$ cat src/rtl/mc_ctrl_fsm_if.sv
`default_nettype none
// ============================================================================
// Module   : mc_ctrl_fsm_if
// Brief    : Decode/flag inputs and datapath control outputs of the
//            multi-cycle RV32I main control FSM.
// Revision : 1.0 - initial release
// ============================================================================
interface mc_ctrl_fsm_if #(
    parameter int ALUCTRL_W = 4
);
    logic [6:0]           opcode;
    logic [2:0]           funct3;
    logic                 funct7_5;
    logic                 zero_flag;
    logic                 lt_flag;
    logic                 ltu_flag;
    logic                 mem_rdy;
    logic                 mem_req;
    logic                 pc_write;
    logic                 ir_write;
    logic                 reg_write;
    logic                 mem_write;
    logic                 adr_src;
    logic [1:0]           alu_src_a;
    logic [1:0]           alu_src_b;
    logic [1:0]           result_src;
    logic [2:0]           imm_src;
    logic [ALUCTRL_W-1:0] alu_ctrl;
    logic                 halted;

    // Controller side
    modport master (
        input  opcode, funct3, funct7_5, zero_flag, lt_flag, ltu_flag, mem_rdy,
        output mem_req, pc_write, ir_write, reg_write, mem_write, adr_src,
               alu_src_a, alu_src_b, result_src, imm_src, alu_ctrl, halted
    );

    // Datapath / memory side
    modport slave (
        output opcode, funct3, funct7_5, zero_flag, lt_flag, ltu_flag, mem_rdy,
        input  mem_req, pc_write, ir_write, reg_write, mem_write, adr_src,
               alu_src_a, alu_src_b, result_src, imm_src, alu_ctrl, halted
    );
endinterface
`default_nettype wire

$ cat src/rtl/mc_ctrl_fsm.sv
`default_nettype none
// ============================================================================
// Module   : mc_ctrl_fsm
// Brief    : Main control FSM of the multi-cycle RV32I core with variable
//            latency memory handshake and memory timeout.
//            Option macro MC_CTRL_TRAP_EN: unknown opcodes halt the core.
// Revision : 1.0 - initial release
// ============================================================================
module mc_ctrl_fsm #(
    parameter int MEM_HANDSHAKE = 1,
    parameter int MEM_TIMEOUT   = 255,
    parameter int ALUCTRL_W     = 4
) (
    input  logic              clk,
    input  logic              rstn,
    mc_ctrl_fsm_if.master     bus
);
    localparam logic [4:0] c_ST_RST    = 5'd0;
    localparam logic [4:0] c_ST_FETCH  = 5'd1;
    localparam logic [4:0] c_ST_DECODE = 5'd2;
    localparam logic [4:0] c_ST_MEMADR = 5'd3;
    localparam logic [4:0] c_ST_MEMRD  = 5'd4;
    localparam logic [4:0] c_ST_MEMWB  = 5'd5;
    localparam logic [4:0] c_ST_MEMWR  = 5'd6;
    localparam logic [4:0] c_ST_EXR    = 5'd7;
    localparam logic [4:0] c_ST_EXI    = 5'd8;
    localparam logic [4:0] c_ST_ALUWB  = 5'd9;
    localparam logic [4:0] c_ST_BR     = 5'd10;
    localparam logic [4:0] c_ST_JAL    = 5'd11;
    localparam logic [4:0] c_ST_JALR   = 5'd12;
    localparam logic [4:0] c_ST_JALR2  = 5'd13;
    localparam logic [4:0] c_ST_LUI    = 5'd14;
    localparam logic [4:0] c_ST_AUIPC  = 5'd15;
    localparam logic [4:0] c_ST_HALT   = 5'd16;

    localparam logic [6:0] c_OP_LOAD  = 7'b0000011;
    localparam logic [6:0] c_OP_STORE = 7'b0100011;
    localparam logic [6:0] c_OP_R     = 7'b0110011;
    localparam logic [6:0] c_OP_I     = 7'b0010011;
    localparam logic [6:0] c_OP_BR    = 7'b1100011;
    localparam logic [6:0] c_OP_JAL   = 7'b1101111;
    localparam logic [6:0] c_OP_JALR  = 7'b1100111;
    localparam logic [6:0] c_OP_LUI   = 7'b0110111;
    localparam logic [6:0] c_OP_AUIPC = 7'b0010111;

    localparam logic [1:0] c_SA_PC   = 2'b00;
    localparam logic [1:0] c_SA_OLD  = 2'b01;
    localparam logic [1:0] c_SA_A    = 2'b10;
    localparam logic [1:0] c_SA_ZERO = 2'b11;
    localparam logic [1:0] c_SB_RD2  = 2'b00;
    localparam logic [1:0] c_SB_IMM  = 2'b01;
    localparam logic [1:0] c_SB_FOUR = 2'b10;
    localparam logic [1:0] c_RS_ALUOUT = 2'b00;
    localparam logic [1:0] c_RS_DATA   = 2'b01;
    localparam logic [1:0] c_RS_ALURES = 2'b10;
    localparam logic [2:0] c_IMM_I = 3'b000;
    localparam logic [2:0] c_IMM_S = 3'b001;
    localparam logic [2:0] c_IMM_B = 3'b010;
    localparam logic [2:0] c_IMM_U = 3'b100;

    localparam logic [ALUCTRL_W-1:0] c_ALU_ADD  = ALUCTRL_W'(0);
    localparam logic [ALUCTRL_W-1:0] c_ALU_SUB  = ALUCTRL_W'(1);
    localparam logic [ALUCTRL_W-1:0] c_ALU_AND  = ALUCTRL_W'(2);
    localparam logic [ALUCTRL_W-1:0] c_ALU_OR   = ALUCTRL_W'(3);
    localparam logic [ALUCTRL_W-1:0] c_ALU_XOR  = ALUCTRL_W'(4);
    localparam logic [ALUCTRL_W-1:0] c_ALU_SLT  = ALUCTRL_W'(5);
    localparam logic [ALUCTRL_W-1:0] c_ALU_SLTU = ALUCTRL_W'(6);
    localparam logic [ALUCTRL_W-1:0] c_ALU_SLL  = ALUCTRL_W'(7);
    localparam logic [ALUCTRL_W-1:0] c_ALU_SRL  = ALUCTRL_W'(8);
    localparam logic [ALUCTRL_W-1:0] c_ALU_SRA  = ALUCTRL_W'(9);

    // Counter only needs to hold 0..MEM_TIMEOUT-1 (wait cycles before the last chance)
    localparam int              c_CW       = (MEM_TIMEOUT < 2) ? 1 : $clog2(MEM_TIMEOUT);
    localparam logic [c_CW-1:0] c_TMO_LAST = c_CW'((MEM_TIMEOUT == 0) ? 0 : MEM_TIMEOUT - 1);

    logic [4:0]           r_state;
    logic [4:0]           w_next;
    logic [c_CW-1:0]      r_cnt;
    logic                 w_rdy;
    logic                 w_mem_st;
    logic                 w_tmo;
    logic                 w_taken;
    logic                 w_mem_req, w_pc_write, w_ir_write, w_reg_write, w_mem_write, w_adr_src;
    logic [1:0]           w_alu_src_a, w_alu_src_b, w_result_src;
    logic [2:0]           w_imm_src;
    logic [ALUCTRL_W-1:0] w_alu_ctrl;

    function automatic logic [ALUCTRL_W-1:0] f_alu_op(input logic [2:0] f3, input logic alt);
        case (f3)
            3'b000:  f_alu_op = alt ? c_ALU_SUB : c_ALU_ADD;
            3'b001:  f_alu_op = c_ALU_SLL;
            3'b010:  f_alu_op = c_ALU_SLT;
            3'b011:  f_alu_op = c_ALU_SLTU;
            3'b100:  f_alu_op = c_ALU_XOR;
            3'b101:  f_alu_op = alt ? c_ALU_SRA : c_ALU_SRL;
            3'b110:  f_alu_op = c_ALU_OR;
            default: f_alu_op = c_ALU_AND;
        endcase
    endfunction

    assign w_rdy    = (MEM_HANDSHAKE == 0) ? 1'b1 : bus.mem_rdy;
    assign w_mem_st = (r_state == c_ST_FETCH) || (r_state == c_ST_MEMRD) || (r_state == c_ST_MEMWR);
    // A ready in the last allowed cycle still completes the access
    assign w_tmo    = (MEM_TIMEOUT != 0) && w_mem_st && !w_rdy && (r_cnt == c_TMO_LAST);

    always_comb begin
        case (bus.funct3)
            3'b000:  w_taken =  bus.zero_flag;
            3'b001:  w_taken = !bus.zero_flag;
            3'b100:  w_taken =  bus.lt_flag;
            3'b101:  w_taken = !bus.lt_flag;
            3'b110:  w_taken =  bus.ltu_flag;
            3'b111:  w_taken = !bus.ltu_flag;
            default: w_taken = 1'b0;
        endcase
    end

    always_comb begin
        w_next = r_state;
        case (r_state)
            c_ST_RST:    w_next = c_ST_FETCH;
            c_ST_FETCH:  if (w_rdy) w_next = c_ST_DECODE;
            c_ST_DECODE: begin
                case (bus.opcode)
                    c_OP_LOAD, c_OP_STORE: w_next = c_ST_MEMADR;
                    c_OP_R:     w_next = c_ST_EXR;
                    c_OP_I:     w_next = c_ST_EXI;
                    c_OP_BR:    w_next = c_ST_BR;
                    c_OP_JAL:   w_next = c_ST_JAL;
                    c_OP_JALR:  w_next = c_ST_JALR;
                    c_OP_LUI:   w_next = c_ST_LUI;
                    c_OP_AUIPC: w_next = c_ST_AUIPC;
`ifdef MC_CTRL_TRAP_EN
                    default:    w_next = c_ST_HALT;
`else
                    default:    w_next = c_ST_FETCH;
`endif
                endcase
            end
            c_ST_MEMADR: w_next = (bus.opcode == c_OP_STORE) ? c_ST_MEMWR : c_ST_MEMRD;
            c_ST_MEMRD:  if (w_rdy) w_next = c_ST_MEMWB;
            c_ST_MEMWB:  w_next = c_ST_FETCH;
            c_ST_MEMWR:  if (w_rdy) w_next = c_ST_FETCH;
            c_ST_EXR, c_ST_EXI, c_ST_JAL, c_ST_JALR2, c_ST_LUI, c_ST_AUIPC:
                         w_next = c_ST_ALUWB;
            c_ST_ALUWB:  w_next = c_ST_FETCH;
            c_ST_BR:     w_next = c_ST_FETCH;
            c_ST_JALR:   w_next = c_ST_JALR2;
            c_ST_HALT:   w_next = c_ST_HALT;
            default:     w_next = c_ST_RST;
        endcase
        if (w_tmo) w_next = c_ST_HALT;
    end

    always_ff @(posedge clk or negedge rstn) begin
        if (!rstn) begin
            r_state <= c_ST_RST;
            r_cnt   <= '0;
        end else begin
            r_state <= w_next;
            // Leaving a memory state clears the count, so every access starts at zero
            if ((MEM_TIMEOUT != 0) && w_mem_st && !w_rdy && !w_tmo)
                r_cnt <= r_cnt + c_CW'(1);
            else
                r_cnt <= '0;
        end
    end

    always_comb begin
        w_mem_req    = 1'b0;
        w_pc_write   = 1'b0;
        w_ir_write   = 1'b0;
        w_reg_write  = 1'b0;
        w_mem_write  = 1'b0;
        w_adr_src    = 1'b0;
        w_alu_src_a  = c_SA_PC;
        w_alu_src_b  = c_SB_RD2;
        w_result_src = c_RS_ALUOUT;
        w_imm_src    = c_IMM_I;
        w_alu_ctrl   = c_ALU_ADD;
        case (r_state)
            c_ST_FETCH: begin
                w_mem_req    = 1'b1;
                w_alu_src_b  = c_SB_FOUR;
                w_result_src = c_RS_ALURES;
                w_pc_write   = w_rdy;
                w_ir_write   = w_rdy;
            end
            c_ST_DECODE: begin
                w_alu_src_a = c_SA_OLD;
                w_alu_src_b = c_SB_IMM;
                w_imm_src   = c_IMM_B;
            end
            c_ST_MEMADR: begin
                w_alu_src_a = c_SA_A;
                w_alu_src_b = c_SB_IMM;
                w_imm_src   = (bus.opcode == c_OP_STORE) ? c_IMM_S : c_IMM_I;
            end
            c_ST_MEMRD: begin
                w_mem_req = 1'b1;
                w_adr_src = 1'b1;
            end
            c_ST_MEMWB: begin
                w_result_src = c_RS_DATA;
                w_reg_write  = 1'b1;
            end
            c_ST_MEMWR: begin
                w_mem_req   = 1'b1;
                w_adr_src   = 1'b1;
                w_mem_write = w_rdy;
            end
            c_ST_EXR: begin
                w_alu_src_a = c_SA_A;
                w_alu_ctrl  = f_alu_op(bus.funct3, bus.funct7_5);
            end
            c_ST_EXI: begin
                w_alu_src_a = c_SA_A;
                w_alu_src_b = c_SB_IMM;
                w_alu_ctrl  = f_alu_op(bus.funct3, bus.funct7_5 && (bus.funct3 == 3'b101));
            end
            c_ST_ALUWB: w_reg_write = 1'b1;
            c_ST_BR: begin
                w_alu_src_a = c_SA_A;
                w_alu_ctrl  = c_ALU_SUB;
                w_pc_write  = w_taken;
            end
            c_ST_JAL, c_ST_JALR2: begin
                w_alu_src_a = c_SA_OLD;
                w_alu_src_b = c_SB_FOUR;
                w_pc_write  = 1'b1;
            end
            c_ST_JALR: begin
                w_alu_src_a = c_SA_A;
                w_alu_src_b = c_SB_IMM;
            end
            c_ST_LUI: begin
                w_alu_src_a = c_SA_ZERO;
                w_alu_src_b = c_SB_IMM;
                w_imm_src   = c_IMM_U;
            end
            c_ST_AUIPC: begin
                w_alu_src_a = c_SA_OLD;
                w_alu_src_b = c_SB_IMM;
                w_imm_src   = c_IMM_U;
            end
            default: ;
        endcase
    end

    assign bus.mem_req    = w_mem_req;
    assign bus.pc_write   = w_pc_write;
    assign bus.ir_write   = w_ir_write;
    assign bus.reg_write  = w_reg_write;
    assign bus.mem_write  = w_mem_write;
    assign bus.adr_src    = w_adr_src;
    assign bus.alu_src_a  = w_alu_src_a;
    assign bus.alu_src_b  = w_alu_src_b;
    assign bus.result_src = w_result_src;
    assign bus.imm_src    = w_imm_src;
    assign bus.alu_ctrl   = w_alu_ctrl;
    assign bus.halted     = (r_state == c_ST_HALT);
endmodule
`default_nettype wire

$ cat src/flat_wrapper.sv
// flat-port wrapper written by rule: the top's interface ports become plain ports
module mc_ctrl_fsm_flat 
#(
    parameter int MEM_HANDSHAKE = 1,
    parameter int MEM_TIMEOUT   = 255,
    parameter int ALUCTRL_W     = 4
)
  (clk, rstn, bus_opcode, bus_funct3, bus_funct7_5, bus_zero_flag, bus_lt_flag, bus_ltu_flag, bus_mem_rdy, bus_mem_req, bus_pc_write, bus_ir_write, bus_reg_write, bus_mem_write, bus_adr_src, bus_alu_src_a, bus_alu_src_b, bus_result_src, bus_imm_src, bus_alu_ctrl, bus_halted);
  mc_ctrl_fsm_if #(.ALUCTRL_W(ALUCTRL_W)) bus_i ();
  input  logic clk;
  input  logic rstn;
  input wire logic [$bits(bus_i.opcode)-1:0] bus_opcode;
  input wire logic [$bits(bus_i.funct3)-1:0] bus_funct3;
  input wire logic [$bits(bus_i.funct7_5)-1:0] bus_funct7_5;
  input wire logic [$bits(bus_i.zero_flag)-1:0] bus_zero_flag;
  input wire logic [$bits(bus_i.lt_flag)-1:0] bus_lt_flag;
  input wire logic [$bits(bus_i.ltu_flag)-1:0] bus_ltu_flag;
  input wire logic [$bits(bus_i.mem_rdy)-1:0] bus_mem_rdy;
  output wire logic [$bits(bus_i.mem_req)-1:0] bus_mem_req;
  output wire logic [$bits(bus_i.pc_write)-1:0] bus_pc_write;
  output wire logic [$bits(bus_i.ir_write)-1:0] bus_ir_write;
  output wire logic [$bits(bus_i.reg_write)-1:0] bus_reg_write;
  output wire logic [$bits(bus_i.mem_write)-1:0] bus_mem_write;
  output wire logic [$bits(bus_i.adr_src)-1:0] bus_adr_src;
  output wire logic [$bits(bus_i.alu_src_a)-1:0] bus_alu_src_a;
  output wire logic [$bits(bus_i.alu_src_b)-1:0] bus_alu_src_b;
  output wire logic [$bits(bus_i.result_src)-1:0] bus_result_src;
  output wire logic [$bits(bus_i.imm_src)-1:0] bus_imm_src;
  output wire logic [$bits(bus_i.alu_ctrl)-1:0] bus_alu_ctrl;
  output wire logic [$bits(bus_i.halted)-1:0] bus_halted;
  assign bus_i.opcode = bus_opcode;
  assign bus_i.funct3 = bus_funct3;
  assign bus_i.funct7_5 = bus_funct7_5;
  assign bus_i.zero_flag = bus_zero_flag;
  assign bus_i.lt_flag = bus_lt_flag;
  assign bus_i.ltu_flag = bus_ltu_flag;
  assign bus_i.mem_rdy = bus_mem_rdy;
  assign bus_mem_req = bus_i.mem_req;
  assign bus_pc_write = bus_i.pc_write;
  assign bus_ir_write = bus_i.ir_write;
  assign bus_reg_write = bus_i.reg_write;
  assign bus_mem_write = bus_i.mem_write;
  assign bus_adr_src = bus_i.adr_src;
  assign bus_alu_src_a = bus_i.alu_src_a;
  assign bus_alu_src_b = bus_i.alu_src_b;
  assign bus_result_src = bus_i.result_src;
  assign bus_imm_src = bus_i.imm_src;
  assign bus_alu_ctrl = bus_i.alu_ctrl;
  assign bus_halted = bus_i.halted;
  mc_ctrl_fsm #(.MEM_HANDSHAKE(MEM_HANDSHAKE), .MEM_TIMEOUT(MEM_TIMEOUT), .ALUCTRL_W(ALUCTRL_W)) u_core (.clk(clk), .rstn(rstn), .bus(bus_i));
endmodule
$ cat config.mk
export PLATFORM = asap7
export DESIGN_NAME = mc_ctrl_fsm_flat
export DESIGN_NICKNAME = d
export VERILOG_FILES = /design/src/rtl/mc_ctrl_fsm_if.sv /design/src/rtl/mc_ctrl_fsm.sv /design/src/flat_wrapper.sv
export SDC_FILE = /design/constraint.sdc
export NUM_CORES = 1
export LEC_CHECK = 0
export ABC_CLOCK_PERIOD_IN_PS = 257
export BUFFER_PORTS_ARGS = -buffer_cell BUFx3_ASAP7_75t_R
export CAP_MARGIN = 20
export CORE_ASPECT_RATIO = 1.5
export CORE_MARGIN = 1.5
export CORE_UTILIZATION = 50
export CORNER = BC
export CTS_CLUSTER_DIAMETER = 50
export CTS_CLUSTER_SIZE = 24
export DETAILED_ROUTE_END_ITERATION = 8
export MAX_ROUTING_LAYER = M5
export PLACE_DENSITY_LB_ADDON = 0.12
export REMOVE_ABC_BUFFERS = 1
export SYNTH_ARGS = -nofsm -noshare
export SYNTH_HDL_FRONTEND = slang
export SYNTH_SLANG_ARGS = --single-unit
$ cat constraint.sdc
# times in ps, capacitances in fF
create_clock -name clk -period 257 [get_ports clk]
set_input_delay 38.55 -clock clk [delete_from_list [all_inputs] [get_ports clk]]
set_output_delay 38.55 -clock clk [all_outputs]
set_load 1 [all_outputs]
==> results of run 1 <==
per-stage QoR:
stage	utilization	worst slack, ps	power (uW)
final	0.685	23.8	513
after global routing	0.685	16.3	532
after CTS	0.685	24.0	515
after detailed placement	0.672	46.6	446
after global placement	0.672	51.4	442
after floorplan	-	26.1	333
power breakdown:
part | total [uW] | internal (uW) | switching [uW]
Sequential | 85.9 | 71.9 | 14.0
Clock | 68.7 | 41.9 | 26.9
Combinational | 358 | 191 | 167
Total | 513 | 305 | 208
cells in the final DEF, fill, tap and decap left out, types with 3 or more instances in the layout:
cell          n
XOR2x2        3
BUFx3        41
AO21x1       11
DFFASRHQNx1  13
TIEHIx1      13
INVx1        16
OA21x2        5
NOR2x1        3
AND2x2       16
AND4x1       10
BUFx2         3
OR3x1         5
AO32x1        7
OR2x2         5
OR4x1         3
OAI21x1       6
AND3x1       21
NAND2x1       9
OA211x2       3
kinds of logic after synthesis:
family,Yosys count,share of synthesized area
AND/OR/NAND/NOR,76,0.381
XOR/XNOR,5,0.0439
buffers and inverters,25,0.0781
other,1,0.00239
adder cells (fa/ha/maj),2,0.0144
flip-flops,13,0.270
AO/OA/AOI/OAI,36,0.211
path summary, 6_finish.rpt:
check | startpoint | to | slack, ps | cells after the start
worst max-delay path | u_core.r_state[4] | bus_ir_write | 24 | 4
min in group clk | bus_opcode[0] | u_core.r_state[3] | 37 | 4
max in group asynchronous | rstn | u_core.r_state[3] | 242 | 1
worst max register to register | u_core.r_cnt[1] | u_core.r_state[2] | 43 | 5
worst min register to register | u_core.r_cnt[5] | u_core.r_cnt[5] | 51 | 2
worst min-delay path | rstn | u_core.r_cnt[2] | 2 | 1
state kept, by name, summed over array words and instances, names as in the netlist:
signal,count
u_core.r_cnt,8
u_core.r_state,5
area by class of cell:
type | count | area, um^2
multi-input combinational | 119 | 11.9
fill | 203 | 10.9
sequential | 13 | 4.93
timing repair buffer | 41 | 3.59
tap | 52 | 1.52
inverter | 16 | 0.700
tie | 13 | 0.569
clock buffer | 4 | 0.452
worst register-to-register path, stage delays in order, from the launching register on:
cell and delay, ps:
DFFASRHQNx1 56, OR4x1 31, OR5x1 37, OA211x2 41
AO32x1 27, AO21x2 18
routing by layer:
metal,part of all wire,routed length [um],vias to the layer above,global-route usage
M1,-,-,649,-
M2,0.35,143,854,0.130
M3,0.50,204,84,0.124
M4,0.084,34,22,0.0130
M5,0.054,22,0,0.0275
M6,0,0,0,-
M7,0,0,-,-
==> results.json, run 1 <==
{
  "cts-hold-fix-buffers": 0,
  "place_inst": 254,
  "drive_gt1_frac": 0.413,
  "start_util": 0.530,
  "maxSlewHeadroom": 0.731,
  "cp_max_fo": 16,
  "rsz0062_at_grt": "false",
  "setup_tns_ps": 0,
  "cp-start-kind": "flop",
  "synth_most_common_cell": "AND3x1",
  "finalSetupViolations": 0,
  "cpPeakStageDelay_ps": 77,
  "finalNetCount": 224,
  "post_cts_resized": 0,
  "antenna_left": 0,
  "fin_crit_sh": 0.907,
  "antenna_cells": 0,
  "yosysWarnings": 1,
  "synth_ff_type": "DFFASRHQNx1",
  "path_clk_slew_ps": 19,
  "yosysTopAreaCell": "DFFASRHQNx1",
  "ys_async_sr_fraction": 1.00,
  "synthToLayoutAreaGrowth_pct": 29.3,
  "postCtsSetupBuffers": 0,
  "grt_pass1_vias": 1508,
  "crit_required_ps": 218,
  "arrival_ps": 195,
  "cts_max_level": 1,
  "numPortBuffers": 36,
  "grt_pass1_wl_um": 664,
  "drt-initial-drc-count": 69,
  "cts_buffers": 3,
  "synth_area_per_cell_um2": 0.116,
  "peakVddDrop_v": 0.00906,
  "final_cell_count_no_fill": 258,
  "routed-via-count": 1609,
  "p_leak_uw": 0.0141,
  "synthTopCellsByArea": "DFFASRHQNx1, AND3x1, AND2x2",
  "dp_hpwl_um": 335,
  "tightest_slew_ps": 86.1,
  "grt-ovfl-total": 0,
  "max_cap_violations": 0,
  "cts_buffer_depth": 2,
  "gp_congestion": 0.589,
  "grt_usage": 0.0790,
  "crit_type": "flop to primary output",
  "firstDrtPassIters": 3,
  "fp.dieH_um": 10.4,
  "path_buf_inv": 1,
  "root_buffer": "BUFx2",
  "synthCells": 158,
  "wire_per_inst_um": 1.57,
  "critPathSlowestCell": "DFFASRHQNx1",
  "synth-seq-cells": 13,
  "fmax_ghz": 4.29,
  "path_cells": "AND2x2 > AND3x1 > AND2x2 > BUFx3",
  "critPathTopFamily": "flip-flops",
  "core_area_um2": 34.5,
  "placed_cell_area_um2": 23.2,
  "grt_max_degree": 17,
  "synth_top_area_frac": 0.270,
  "syn_area_um2": 18.3,
  "skew_ps": 2.29,
  "hold-worst-slack_ps": 1.98,
  "status": "completed",
  "fin_area_um2": 23.6,
  "drc_errors": 0,
  "rows": 26,
  "ys_types": 29,
  "path_common_cell": "AND2x2",
  "die_area_um2": 82.6,
  "yosysSeqAreaShare": 0.270,
  "synth_common_cells": "AND3x1, AND2x2, INVx1, DFFASRHQNx1, AO21x1",
  "ioPinCount": 37,
  "finalHoldViolations": 0,
  "routed_wirelength_um": 405,
  "period_minus_slack_ps": 233,
  "final_max_slew_viol_count": 0,
  "critPathCaptureType": "primary output",
  "powerDensity_nw_per_um2": 21700,
  "worst_hold_path_type": "input port to asynchronous set/reset pin",
  "cts_tree": "built",
  "die_x_um": 7.94,
  "clock_latency_ps": 31,
  "cts_sinks": 13,
  "vias_per_cell": 6.24
}
Note: power is estimated with default switching activity, not from simulation.
==> run 2, diff against run 1 <==
- ABC_CLOCK_PERIOD_IN_PS: 257 -> 230
- clock period: 257 -> 230 ps (I/O delays scaled with it)
==> results.json, run 2 (synthesized netlist as in run 1, its figures left out) <==
{
  "grt_pass1_vias": 1592,
  "vias_per_cell": 6.32,
  "r2r_start": "u_core.r_cnt[1]",
  "largest_register_ffs": 8,
  "firstDrtPassIters": 2,
  "fin_crit_sh": 0.981,
  "p_total_uw": 559,
  "use_m3": 0.135,
  "core_area_um2": 34.5,
  "crit_type": "flop to primary output",
  "path_clk_slew_ps": 18,
  "m4_usage": 0.0130,
  "crit_start": "u_core.r_state[3]",
  "regMostFlops": "u_core.r_cnt",
  "wire_per_inst_um": 1.61,
  "cts_sinks": 13,
  "top_usage_layer": "M3",
  "critPathSlowestCell": "DFFASRHQNx1",
  "ff2ff_setup_slack_ps": 18,
  "clock_latency_ps": 31,
  "use_m2": 0.128,
  "drc_errors": 0,
  "final_cell_count_no_fill": 261,
  "finalNetCount": 227,
  "setup_tns_ps": 0,
  "die_x_um": 7.94,
  "fmax_ghz": 4.43,
  "cts_max_level": 1,
  "setup_ws_ps": 4.27,
  "cp-start-kind": "flop",
  "grt_pass1_wl_um": 693,
  "path_cells": "INVx2 > AND2x2 > AND3x1 > OA21x2 > AND4x1 > BUFx3",
  "reg2reg_to": "u_core.r_state[2]",
  "skew_ps": 2.04,
  "cp_max_fo": 5,
  "postCtsSetupBuffers": 0,
  "cpPeakStageDelay_ps": 54,
  "crit_required_ps": 196,
  "rsz0062_at_grt": "false",
  "routed_wirelength_um": 421,
  "gp_congestion": 0.604,
  "worst_hold_path_type": "input port to asynchronous set/reset pin",
  "powerDensity_nw_per_um2": 23500,
  "maxSlewHeadroom": 0.814,
  "critPathCaptureType": "primary output",
  "drive_gt1_frac": 0.431,
  "layout_common_cells": "BUFx3, AND3x1, AND2x2",
  "finalSetupViolations": 0,
  "place_ws_ps": 21.1,
  "routed-via-count": 1649,
  "antenna_left": 0,
  "start_util": 0.530,
  "ioPinCount": 37,
  "grt_usage": 0.0815,
  "grt_max_degree": 16,
  "top_regs": "u_core.r_cnt: 8 flops, u_core.r_state: 5 flops",
  "reg2regPathDepth": 5,
  "arrival_ps": 191,
  "peakVddDrop_v": 0.00943,
  "period_minus_slack_ps": 226,
  "finalHoldViolations": 0,
  "rows": 26,
  "final_common_cell": "BUFx3",
  "place_inst": 256,
  "max_cap_violations": 0,
  "numPortBuffers": 36,
  "final_max_slew_viol_count": 0,
  "synthToLayoutAreaGrowth_pct": 30.2,
  "root_buffer": "BUFx2",
  "fp.dieH_um": 10.4,
  "grt-ovfl-total": 0,
  "cts_tree": "built",
  "die_area_um2": 82.6,
  "cts_buffer_depth": 2,
  "cts_buffers": 3,
  "dp_hpwl_um": 339,
  "drt-initial-drc-count": 53,
  "status": "completed",
  "antenna_cells": 0,
  "p_leak_uw": 0.0144,
  "tightest_slew_ps": 59.5
}
run 2: cell count changes in the layout (fill, tap and decap cells not counted), sizes merged:
cell and change:
BUF +3
run 2: worst max-delay path by stage:
stage / to / slack [ps] / cells after the start
finish: bus_alu_ctrl[3] / 4 / 6
global route: bus_alu_ctrl[3] / 0.4 / 6
CTS: bus_alu_ctrl[3] / 4 / 6
detailed placement: u_core.r_state[2] / 21 / 5
global placement: u_core.r_state[2] / 24 / 5
floorplan: bus_alu_ctrl[0] / 3 / 5
run 2: layer usage:
metal  vias to the layer above  wire (um)
M7                           -          0
M1                         655          -
M4                          24         40
M6                           0          0
M5                           0         21
M2                         869        142
M3                         101        217
run 2: power by group:
part,internal [uW],switching (uW)
Clock,23.1,28.1
Sequential,80.4,18.3
Combinational,221,187
Total,325,234
run 2: critical path: cells and delay by family (launching register included):
kind | cells | cell delay (ps)
AND/OR/NAND/NOR | 3 | 58
buffers and inverters | 2 | 28
flip-flops | 1 | 54
AO/OA/AOI/OAI | 1 | 19
run 2: repair_timing:
item | CTS | global route
setup endpoints to repair | 0 | 2
endpoints found under the hold margin | 4 | 0
resized for setup | 0 | 3
hold buffers | 1 | 0
run 2: area by class of cell:
class                           count  area [um^2]
Tie cell                           13        0.569
Clock buffer                        4        0.292
Sequential cell                    13         4.93
Inverter                           16        0.729
Timing Repair Buffer               44         3.89
Multi-Input combinational cell    119         11.9
Fill cell                         224         10.7
Tap cell                           52         1.52
run 2: metrics by stage:
step | hold WS, ps | area (um^2) | util
final | 10.9 | 23.8 | 0.690
after global routing | 10.7 | 23.8 | 0.690
after CTS | 11.3 | 23.7 | 0.688
after detailed placement | 38.9 | 23.4 | 0.677
after global placement | 39.0 | 23.4 | 0.677
after floorplan | 17.6 | 18.1 | -
